[src/rtl/ad9226_capture_seq.sv]
`default_nettype none
// ============================================================================
// Module   : ad9226_capture_seq
// Brief    : Arms on a CFS start pulse, waits for an immediate or threshold
//            trigger, then writes a fixed number of (optionally decimated)
//            AD9226 samples into the DCFIFO write port.
//            Optional macro AD9226_SEQ_TAG_EN adds a first-sample flag and a
//            3-bit capture sequence number to the upper FIFO word bits.
// Revision : 1.0 - initial release
// ============================================================================
module ad9226_capture_seq #(
  parameter int DW    = 12,
  parameter int CNT_W = 16,
  parameter int DEC_W = 8,
  parameter int FW    = 16
) (
  input  logic             clk_i,
  input  logic             rstn_i,
  input  logic             start_i,
  input  logic             abort_i,
  input  logic [1:0]       trig_mode_i,
  input  logic [DW-1:0]    trig_level_i,
  input  logic [CNT_W-1:0] num_samples_i,
  input  logic [DEC_W-1:0] decim_i,
  input  logic [DW-1:0]    sample_i,
  input  logic             sample_vld_i,
  input  logic             fifo_full_i,
  output logic             fifo_wr_o,
  output logic [FW-1:0]    fifo_data_o,
  output logic             busy_o,
  output logic             done_o,
  output logic             ovf_o,
  output logic [1:0]       state_o
);

  localparam logic [1:0] c_IDLE    = 2'd0;
  localparam logic [1:0] c_ARM     = 2'd1;
  localparam logic [1:0] c_CAPTURE = 2'd2;
  localparam logic [1:0] c_DONE    = 2'd3;

  logic [1:0]       r_state;
  logic [1:0]       w_state_nxt;

  logic [1:0]       r_mode;
  logic [DW-1:0]    r_level;
  logic [CNT_W-1:0] r_num;
  logic [DEC_W-1:0] r_decim;

  logic [CNT_W-1:0] r_cnt;
  logic [DEC_W-1:0] r_dec_cnt;
  logic [DW-1:0]    r_prev;
  logic             r_prev_vld;

  logic             r_wr;
  logic [FW-1:0]    r_data;
  logic             r_ovf;

`ifdef AD9226_SEQ_TAG_EN
  logic [2:0]       r_seq;
`endif

  logic             w_start_ok;
  logic             w_trig;
  logic             w_arm_trig;
  logic             w_cap_vld;
  logic [DEC_W-1:0] w_dec_cur;
  logic [DEC_W-1:0] w_dec_nxt;
  logic             w_keep;
  logic             w_last;
  logic [DEC_W-1:0] w_decim_lat;
  logic [FW-1:0]    w_word;

  assign w_start_ok  = start_i && !abort_i && ((r_state == c_IDLE) || (r_state == c_DONE));
  assign w_decim_lat = (decim_i == '0) ? DEC_W'(1) : decim_i;

  // Threshold crossings need a previous valid sample; mode 3 behaves as immediate.
  always_comb begin
    w_trig = 1'b1;
    case (r_mode)
      2'd1:    w_trig = r_prev_vld && (r_prev < r_level) && (sample_i >= r_level);
      2'd2:    w_trig = r_prev_vld && (r_prev > r_level) && (sample_i <= r_level);
      default: w_trig = 1'b1;
    endcase
  end

  // The trigger sample itself goes through the capture path with a fresh decimation phase.
  assign w_arm_trig = (r_state == c_ARM) && sample_vld_i && w_trig;
  assign w_cap_vld  = ((r_state == c_CAPTURE) && sample_vld_i) || w_arm_trig;
  assign w_dec_cur  = (r_state == c_ARM) ? '0 : r_dec_cnt;
  assign w_dec_nxt  = (w_dec_cur == (r_decim - DEC_W'(1))) ? '0 : (w_dec_cur + DEC_W'(1));
  assign w_keep     = w_cap_vld && (w_dec_cur == '0) && (r_cnt != r_num);
  assign w_last     = w_keep && ((r_cnt + CNT_W'(1)) == r_num);

  always_comb begin
    w_word         = '0;
    w_word[DW-1:0] = sample_i;
`ifdef AD9226_SEQ_TAG_EN
    w_word[FW-1]      = (r_cnt == '0);
    w_word[FW-2:FW-4] = r_seq;
`endif
  end

  // State register
  always_ff @(posedge clk_i or negedge rstn_i) begin
    if (!rstn_i) begin
      r_state <= c_IDLE;
    end else begin
      r_state <= w_state_nxt;
    end
  end

  // Next-state logic
  always_comb begin
    w_state_nxt = r_state;
    if (abort_i) begin
      w_state_nxt = c_IDLE;
    end else begin
      case (r_state)
        c_IDLE, c_DONE: begin
          if (start_i) begin
            w_state_nxt = (num_samples_i == '0) ? c_DONE : c_ARM;
          end
        end
        c_ARM: begin
          if (w_arm_trig) begin
            w_state_nxt = w_last ? c_DONE : c_CAPTURE;
          end
        end
        c_CAPTURE: begin
          if (w_last) begin
            w_state_nxt = c_DONE;
          end
        end
        default: w_state_nxt = c_IDLE;
      endcase
    end
  end

  // State-decoded outputs
  always_comb begin
    busy_o  = (r_state == c_ARM) || (r_state == c_CAPTURE);
    done_o  = (r_state == c_DONE);
    state_o = r_state;
  end

  // Configuration, trigger history, counters and the FIFO write stage
  always_ff @(posedge clk_i or negedge rstn_i) begin
    if (!rstn_i) begin
      r_mode     <= '0;
      r_level    <= '0;
      r_num      <= '0;
      r_decim    <= '0;
      r_cnt      <= '0;
      r_dec_cnt  <= '0;
      r_prev     <= '0;
      r_prev_vld <= 1'b0;
      r_wr       <= 1'b0;
      r_data     <= '0;
      r_ovf      <= 1'b0;
`ifdef AD9226_SEQ_TAG_EN
      r_seq      <= '0;
`endif
    end else begin
      r_wr <= 1'b0;
      if (w_start_ok) begin
        r_mode     <= trig_mode_i;
        r_level    <= trig_level_i;
        r_num      <= num_samples_i;
        r_decim    <= w_decim_lat;
        r_ovf      <= 1'b0;
        r_cnt      <= '0;
        r_dec_cnt  <= '0;
        r_prev_vld <= 1'b0;
`ifdef AD9226_SEQ_TAG_EN
        r_seq      <= r_seq + 3'd1;
`endif
      end else if (!abort_i) begin
        if ((r_state == c_ARM) && sample_vld_i) begin
          r_prev     <= sample_i;
          r_prev_vld <= 1'b1;
        end
        if (w_cap_vld) begin
          r_dec_cnt <= w_dec_nxt;
        end
        // A dropped sample still consumes a slot so the window length is fixed.
        if (w_keep) begin
          r_cnt <= r_cnt + CNT_W'(1);
          if (fifo_full_i) begin
            r_ovf <= 1'b1;
          end else begin
            r_wr   <= 1'b1;
            r_data <= w_word;
          end
        end
      end
    end
  end

  assign fifo_wr_o   = r_wr;
  assign fifo_data_o = r_data;
  assign ovf_o       = r_ovf;

endmodule
`default_nettype wire

[config.mk]
export PLATFORM = asap7
export DESIGN_NAME = ad9226_capture_seq
export DESIGN_NICKNAME = d
export VERILOG_FILES = /design/src/rtl/ad9226_capture_seq.sv
export SDC_FILE = /design/constraint.sdc
export NUM_CORES = 1
export LEC_CHECK = 0
export BUFFER_PORTS_ARGS = -buffer_cell BUFx2_ASAP7_75t_R
export CAP_MARGIN = 10
export CELL_PAD_IN_SITES_DETAIL_PLACEMENT = 1
export CELL_PAD_IN_SITES_GLOBAL_PLACEMENT = 1
export CORE_MARGIN = 1
export CORE_UTILIZATION = 49
export CORNER = WC
export CTS_BUF_LIST = BUFx8_ASAP7_75t_R
export DETAILED_ROUTE_END_ITERATION = 6
export HOLD_SLACK_MARGIN = 2.0
export PLACE_DENSITY_LB_ADDON = 0.1
export SYNTH_ARGS = -nofsm -noshare
export SYNTH_HDL_FRONTEND = slang
export SYNTH_SLANG_ARGS = --single-unit
[constraint.sdc]
# times in ps, capacitances in fF
create_clock -name clk_i -period 770 [get_ports clk_i]
set_clock_uncertainty 5 [all_clocks]
set_input_delay 154 -clock clk_i [delete_from_list [all_inputs] [get_ports clk_i]]
set_output_delay 154 -clock clk_i [all_outputs]
set_load 3 [all_outputs]
==> results of run 1 <==
state kept, by name, indices dropped and copies added (netlist names):
signal and flops:
r_prev_vld 1, r_mode 2, r_prev 12, r_decim 8, r_dec_cnt 8, state_o 2, ovf_o 1, r_level 12
r_num 16, r_cnt 16, fifo_wr_o 1, fifo_data_o 12
how the worst min path moves through the flow:
stage | endpoint | slack [ps]
6_report | r_prev_vld | 88
5_1_grt | r_prev_vld | 92
4_1_cts | r_prev_vld | 88
3_5_place_dp | r_prev_vld | 88
3_3_place_gp | r_prev_vld | 86
2_1_floorplan | r_prev_vld | 80
layer usage:
metal	vias to the layer above	wire (µm)	GRT usage (%)
M1	2387	-	-
M2	3584	733	22.5
M3	267	1040	23.1
M4	56	127	2.35
M5	0	49	2.27
M6	0	0	0
M7	-	0	0
logic make-up after synthesis:
logic type | after synthesis
other | 2
XOR/XNOR | 56
AND/OR/NAND/NOR | 207
AO/OA/AOI/OAI | 170
flip-flops | 91
buffers and inverters | 112
metrics by stage:
stage	std cells	instance area, µm²	hold WS [ps]
floorplan	731	91.5	80.5
global placement	879	97.7	85.6
detailed placement	879	97.7	88.3
CTS	895	101	88.1
global route	895	101	92.1
finish	895	101	87.9
cell usage after synthesis (7+ instances only):
master	count
AND2x2	44
OR2x2	10
NAND2x1	14
AOI21x1	8
OR4x1	8
NOR2x1	38
XOR2x2	17
BUFx2	31
OA21x2	14
DFFASRHQNx1	91
OAI21x1	11
AO21x1	96
AND4x1	12
OR3x1	22
OA211x2	12
AND3x1	35
XNOR2x2	38
INVx1	70
AO22x1	7
AND5x1	9
layout make-up:
type	instances	area [µm²]	share of cell area (%)
Tap cell	98	2.86	2.84
Clock inverter	7	1.34	1.33
Inverter	71	3.12	3.10
Timing Repair Buffer	91	6.78	6.74
Tie cell	95	4.16	4.13
Clock buffer	9	1.57	1.57
Sequential cell	91	34.5	34.3
Multi-Input combinational cell	433	46.2	46.0
report_power, final:
group | total (mW) | internal [mW] | switching, mW
Combinational | 0.224 | 0.124 | 0.0996
Sequential | 0.168 | 0.136 | 0.0319
Clock | 0.0795 | 0.0358 | 0.0436
Total | 0.472 | 0.295 | 0.175
worst max-delay path, delay by kind of cell, from the launching register on:
family,cells,cell delay (ps)
xor+xnor,1,65
simple gates,4,281
flops,1,128
buf+inv,1,58
compound gates,4,166
==> reports/qor.yml, run 1 <==
status: "completed"
die_h_um: 15.4
p_total_mw: 0.472
synth_warnings: 1
vias_per_cell: 7.03
rsz0062_at_grt: "no"
crit_type: "reg -> reg"
first_iter_violations: 181
syn_inst: 638
post-place-ws_ps: 6.84
n_antenna_cell: 0
netlist.area_leader.share_pct: 39.5
synth_area_leaders: "DFFASRHQNx1 (39%), AO21x1 (9.6%), XNOR2x2 (7.0%), AND2x2 (4.4%), NOR2x1 (3.8%)"
clock-sinks: 91
synth_compound_area_share_pct: 20.6
portBuffers: 73
r2r-start: "r_level[4]"
grt_overflow_total: 0
endpoint: "fifo_data_o[6]"
synth-xor-area-share_pct: 10.3
area_growth_pct: 15.1
postRouteAntennaNets: 0
grt_max_degree: 64
worst_slack_ps: 56.5
grt_pass1_vias: 6315
ys_async_sr_fraction_pct: 100
max_freq_mhz: 1400
max-cap-violations: 0
final_cell_mix: "AO21x1 (96), DFFASRHQNx1 (91), TIEHIx1 (91), BUFx2 (86), INVx1 (70)"
min_path_cells: 1
dieArea_um2: 236
synth_top_area_cell: "DFFASRHQNx1"
cts_buffer_depth: 2
p_leak_nw: 963
fin_crit_sh_pct: 92.7
clk_latency_ps: 80
grt_pass1_wl_um: 3110
postCtsSetupRepairBufs: 0
worstPathCellList: "XOR2x2 > AND5x1 > OA211x2 > AOI221x1 > OR5x1 > AO22x1 > OR5x1 > BUFx2 > AND2x2 > AO21x1"
synthSimpleGateAreaFrac_pct: 22.0
synth-main-ff-cell: "DFFASRHQNx1"
final_max_slew_viol_count: 0
routabilityCongestion: 0.544
ys_types: 44
fin_crit_ps: 714
startpoint: "r_level[4]"
crit_path_max_incr_delay_ps: 128
reg2reg_setup_slack_ps: 56
yosys_register_bits: 91
hold_violations: 0
routedWlPerCell_um: 2.18
final_nets: 848
start_util_pct: 49.7
min_from: "r_prev_vld"
drive_gt1_share_pct: 32.5
layout_commonest_cell: "AO21x1"
dpl.hpwl_um: 1520
final_core_util_pct: 57.2
cp-end-kind: "flip-flop"
cp-start-kind: "flip-flop"
clockRootBuffer: "BUFx8"
htree_levels: 3
rows: 49
setup_tns_ps: 0
vias: 6294
coreArea_um2: 176
fp.dieW_um: 15.4
cellPowerDensity_mw_per_mm2: 4690
cts_resized: 0
r2r_cells: 10
slew_headroom_pct: 30.2
vdd.ir_drop.worst_uv: 1380
cts-hold-fix-buffers: 0
path_common_cell: "OR5x1"
synthAdderAreaFrac_pct: 0
io_pins: 78
route.detailed.drc: 0
mappedNetlistArea_um2: 87.4
reg2reg_to: "fifo_data_o[6]"
synth_comb_area_leader: "simple AND/OR/NAND/NOR gates"
wl_um: 1950
cp.required_ps: 837
avgSynthCellArea_um2: 0.137
firstDrtPassIters: 3
critPathSlowestCell: "DFFASRHQNx1"
worstMarginPinSlew_ps: 223
synth_seq_area_share_pct: 39.5
n_fill_cell: 1283
worst_setup_hold_path_clk_slew_ps: 30
hp-class: "reg -> reg"
setup_viol: 0
grt_use_total_pct: 10.4
numCtsBuffers: 9
worst-path-max-fanout: 8
cts_tree: "done"
crit_arrival_ps: 781
Note: power is estimated with default switching activity, not from simulation.
==> inputs of run 2 (changes only) <==
Settings changed: CELL_PAD_IN_SITES_GLOBAL_PLACEMENT 1 to 2, CORE_UTILIZATION 49 to 41.
==> run 2 against run 1 <==
  * Critical path depth did not move
  * Non-clock buffer count stayed put
  * Core utilization down 9.1 points
  * Sequential cell count unchanged
  * Die area rose by 17%
  * Total power decreased by 0.78%
  * Global-route usage down 1.7 points
  * Sequential share of layout area grew 0.16 points
  * Routed wire length up 0.72%
  * First-iteration DRC count up 5.0%
  * Maximum frequency about the same
  * Critical path type unchanged
  * Critical endpoint is now fifo_data_o[1]
  * Largest power group unchanged
==> reports/qor.yml, run 2 (same netlist as run 1, synthesis figures left out) <==
fin_cells: 903
vias: 6289
area_growth_pct: 14.5
routedWlPerCell_um: 2.17
worstMarginPinSlew_ps: 213
postCtsSetupRepairBufs: 0
grt_overflow_total: 0
final_nets: 848
postRouteAntennaNets: 0
wl_um: 1960
seq_area_um2: 34.5
final_max_slew_viol_count: 0
dpl.hpwl_um: 1510
die_h_um: 16.6
cp_top_family: "simple AND/OR/NAND/NOR gates"
worst_setup_hold_path_clk_slew_ps: 26
postPlaceCellArea_um2: 97.9
r2r-start: "r_level[9]"
grt_pass1_wl_um: 3110
cts_buffer_depth: 2
io_pins: 78
cellPowerDensity_mw_per_mm2: 4670
n_antenna_cell: 0
clock_power_share_pct: 16.6
crit_path_max_incr_delay_ps: 133
grt_max_degree: 53
worst-path-max-fanout: 12
cts-hold-fix-buffers: 0
reg_top3: "r_cnt x16, r_num x16"
rsz0062_at_grt: "no"
switching_share_pct: 36.4
placed_cells: 887
hold_violations: 0
grt_use_total_pct: 8.69
max_freq_mhz: 1400
max-cap-violations: 0
cp-start-kind: "flip-flop"
cts_tree: "done"
min_from: "r_prev_vld"
firstDrtPassIters: 4
multi_input_area_um2: 46.2
m3_length_um: 946
vias_per_cell: 6.96
routedLengthm2_um: 856
fin_crit_ps: 714
vdd.ir_drop.worst_uv: 1500
portBuffers: 73
n_fill_cell: 1405
cts_resized: 0
htree_levels: 3
numCtsBuffers: 9
route.detailed.drc: 0
fin_area_um2: 100
routabilityCongestion: 0.561
layout_commonest_cell: "AO21x1"
worstPathCellList: "OR2x2 > AND5x1 > OA211x2 > AOI221x1 > OR5x1 > AO22x1 > OR5x1 > BUFx2 > AND2x2 > AO21x1"
cp.required_ps: 837
setup_viol: 0
p_leak_nw: 959
status: "completed"
cp-end-kind: "flip-flop"
p_switching_mw: 0.170
crit_arrival_ps: 781
critPathBufInv: 1
grt_pass1_vias: 6102
drive_gt1_share_pct: 32.5
first_iter_violations: 190
m4_length_um: 102
setup_tns_ps: 0
start_util_pct: 42.0
startpoint: "r_level[9]"
crit_type: "reg -> reg"
clockRootBuffer: "BUFx8"
hp-class: "reg -> reg"
path_common_cell: "OR5x1"
internal_power_mw: 0.297
coreArea_um2: 208
critPathSlowestCell: "DFFASRHQNx1"
dieArea_um2: 276
clk_latency_ps: 79
clock-sinks: 91
slew_headroom_pct: 33.4
fin_crit_sh_pct: 92.7
rows: 53
fp.dieW_um: 16.6
combPwrFrac_pct: 47.9
power_frac_seq_pct: 35.5
final_cell_mix: "AO21x1 (96), DFFASRHQNx1 (91), TIEHIx1 (91), BUFx2 (87), INVx1 (70)"
-- run 2: stage by stage --
stage	hold slack (ps)	power, mW	setup WS [ps]	utilization (%)
detailed placement	87.0	0.393	8.52	47.1
global route	92.0	0.487	32.2	48.2
CTS	86.8	0.471	57.0	48.2
finish	86.9	0.468	56.0	48.2
floorplan	80.5	0.354	65.4	-
global placement	86.2	0.390	14.8	47.1
-- run 2: cell type report --
type                       instances  share of cell area [%]
sequential                        91                    34.5
clock buffer                      10                    1.75
tie                               95                    4.15
inverter                          71                    3.12
multi-input combinational        433                    46.2
tap                              106                    3.09
clock inverter                     6                   0.481
timing repair buffer              91                    6.76
-- run 2: power by group through the flow --
stage	sequential (mW)	combinational (mW)	clock [mW]
floorplan	0.163	0.191	0
global placement	0.168	0.222	0
finish	0.166	0.224	0.0775
detailed placement	0.169	0.224	0
CTS	0.167	0.225	0.0792
global route	0.169	0.235	0.0826
-- run 2: routing by layer --
| layer | vias to the layer above | part of all wire (%) | GRT usage, % |
|---|---|---|---|
| M1 | 2386 | - | - |
| M4 | 55 | 5.2 | 1.49 |
| M3 | 256 | 48 | 17.1 |
| M5 | 0 | 2.8 | 2.45 |
| M7 | - | 0 | 0 |
| M6 | 0 | 0 | 0 |
| M2 | 3592 | 44 | 21.3 |
-- run 2: worst register-to-register path: cells and delay by family, from the launching register on --
family,cells,stage delay (ps)
DFF,1,133
AOI/OAI and AO/OA,4,170
buffers and inverters,1,57
and+or+nand+nor,5,343
-- run 2: path summary, 6_finish.rpt --
kind	end	slack, ps	cells past startpoint
worst max-delay path	fifo_data_o[1]	56	10
worst min-delay path	r_prev_vld	87	1
worst max register to register	fifo_data_o[1]	56	10
worst min register to register	r_prev_vld	87	1
max in group asynchronous	r_cnt[7]	476	2
min in group asynchronous	r_dec_cnt[4]	108	1
==> inputs of run 3 (changes only) <==
Settings changed: CELL_PAD_IN_SITES_DETAIL_PLACEMENT 1 to 0, RECOVER_POWER set to 50.
==> run 3 against run 2 <==
  * The flow now finishes with violations (max-slew violations)
  * Sequential power about the same
  * Sequential share of layout area is essentially flat
  * Worst setup slack gained 0.41 ps
  * Critical path depth stayed put
  * Critical endpoint is now fifo_data_o[2]
  * Global-route usage shrank 0.39 points
  * Highest routed layer unchanged
  * Hold slack worse by 0.14 ps
==> reports/qor.yml, run 3 (same netlist as run 1, synthesis figures left out) <==
status: "complete, but fails checks"
violations: "max-slew violations"
routedWlPerCell_um: 2.08
rsz0062_at_grt: "no"
rows: 53
n_antenna_cell: 0
start_util_pct: 42.0
postPlaceCellArea_um2: 97.9
postCtsSetupRepairBufs: 0
drive_gt1_share_pct: 32.4
placed_cells: 887
timing.hold.ws_ps: 86.8
worstPathCellList: "OR2x2 > AND5x1 > OA211x2 > AOI221x1 > OR5x1 > AO22x1 > OR5x1 > BUFx2 > AND2x2 > AO21x1"
vias_per_cell: 6.93
critPathBufInv: 1
portBuffers: 73
reg_top3: "r_cnt x16, r_num x16"
io_pins: 78
crit_type: "reg -> reg"
hold_violations: 0
vias: 6252
endpoint: "fifo_data_o[2]"
routedLengthm2_um: 819
worst_setup_hold_path_clk_slew_ps: 27
htree_levels: 3
fin_area_um2: 100
grt_max_degree: 53
fin_crit_ps: 714
fin_crit_sh_pct: 92.7
grt_pass1_wl_um: 2980
die_h_um: 16.6
clock-sinks: 91
area_growth_pct: 14.4
reg2reg_setup_slack_ps: 56
dpl.hpwl_um: 1430
final_max_slew_viol_count: 53
cellPowerDensity_mw_per_mm2: 4660
worst-path-max-fanout: 12
layout_commonest_cell: "AO21x1"
fin_cells: 902
cp-start-kind: "flip-flop"
firstDrtPassIters: 4
dieArea_um2: 276
worst_slack_ps: 56.4
p_leak_nw: 958
final_nets: 848
post-place-ws_ps: 5.62
startpoint: "r_level[9]"
cp.required_ps: 837
grt_overflow_total: 0
fp.dieW_um: 16.6
setup_viol: 0
m3_length_um: 871
reg2reg_to: "fifo_data_o[2]"
clockRootBuffer: "BUFx8"
r2r-start: "r_level[9]"
max_freq_mhz: 1400
cp.depth: 10
p_total_mw: 0.467
n_fill_cell: 1133
critPathSlowestCell: "DFFASRHQNx1"
cp-end-kind: "flip-flop"
setup_tns_ps: 0
slew_headroom_pct: -14.2
cts_resized: 0
grt_use_total_pct: 8.30
vdd.ir_drop.worst_uv: 1210
crit_path_max_incr_delay_ps: 134
first_iter_violations: 143
cts-hold-fix-buffers: 0
cts_tree: "done"
cts_buffer_depth: 2
route.detailed.drc: 0
postRouteAntennaNets: 0
path_common_cell: "OR5x1"
crit_arrival_ps: 781
cp_top_family: "simple AND/OR/NAND/NOR gates"
final_core_util_pct: 48.1
clk_latency_ps: 79
m4_length_um: 128
coreArea_um2: 208
numCtsBuffers: 9
r2r_cells: 10
worstMarginPinSlew_ps: 365
final_cell_mix: "AO21x1 (96), DFFASRHQNx1 (91), TIEHIx1 (91), BUFx2 (89), INVx1 (70)"
grt_pass1_vias: 5852
routabilityCongestion: 0.561
wl_um: 1880
max-cap-violations: 0
hp-class: "reg -> reg"
==> run 3: power breakdown <==
part,total [mW],switching (mW),internal [mW]
Combinational,0.222,0.0984,0.123
Clock,0.0777,0.0403,0.0374
Sequential,0.166,0.0301,0.136
==> run 3: metal layers <==
layer / share of wire, % / vias up / GRT usage, %
M1: - / 2384 / -
M5: 3.0 / 0 / 2.36
M3: 46 / 282 / 16.0
M2: 44 / 3530 / 20.5
M6: 0 / 0 / 0
M7: 0 / - / 0
M4: 6.8 / 56 / 1.72
==> run 3: layout make-up <==
| type | count | area [µm²] | area share (%) |
|---|---|---|---|
| tap | 106 | 3.09 | 3.09 |
| inverter | 71 | 3.12 | 3.12 |
| clock inverter | 5 | 0.467 | 0.466 |
| multi-input combinational | 433 | 46.2 | 46.2 |
| clock buffer | 10 | 1.75 | 1.75 |
| timing repair buffer | 91 | 6.69 | 6.69 |
| tie | 95 | 4.16 | 4.15 |
| sequential | 91 | 34.5 | 34.5 |
==> run 3: worst min-delay path by stage <==
stage,from,to,slack [ps],depth (start not counted)
floorplan,r_prev_vld,r_prev_vld,80,1
global placement,r_prev_vld,r_prev_vld,86,1
detailed placement,r_prev_vld,r_prev_vld,86,1
CTS,r_prev_vld,r_prev_vld,86,1
global route,r_prev_vld,r_prev_vld,91,1
finish,r_prev_vld,r_prev_vld,87,1
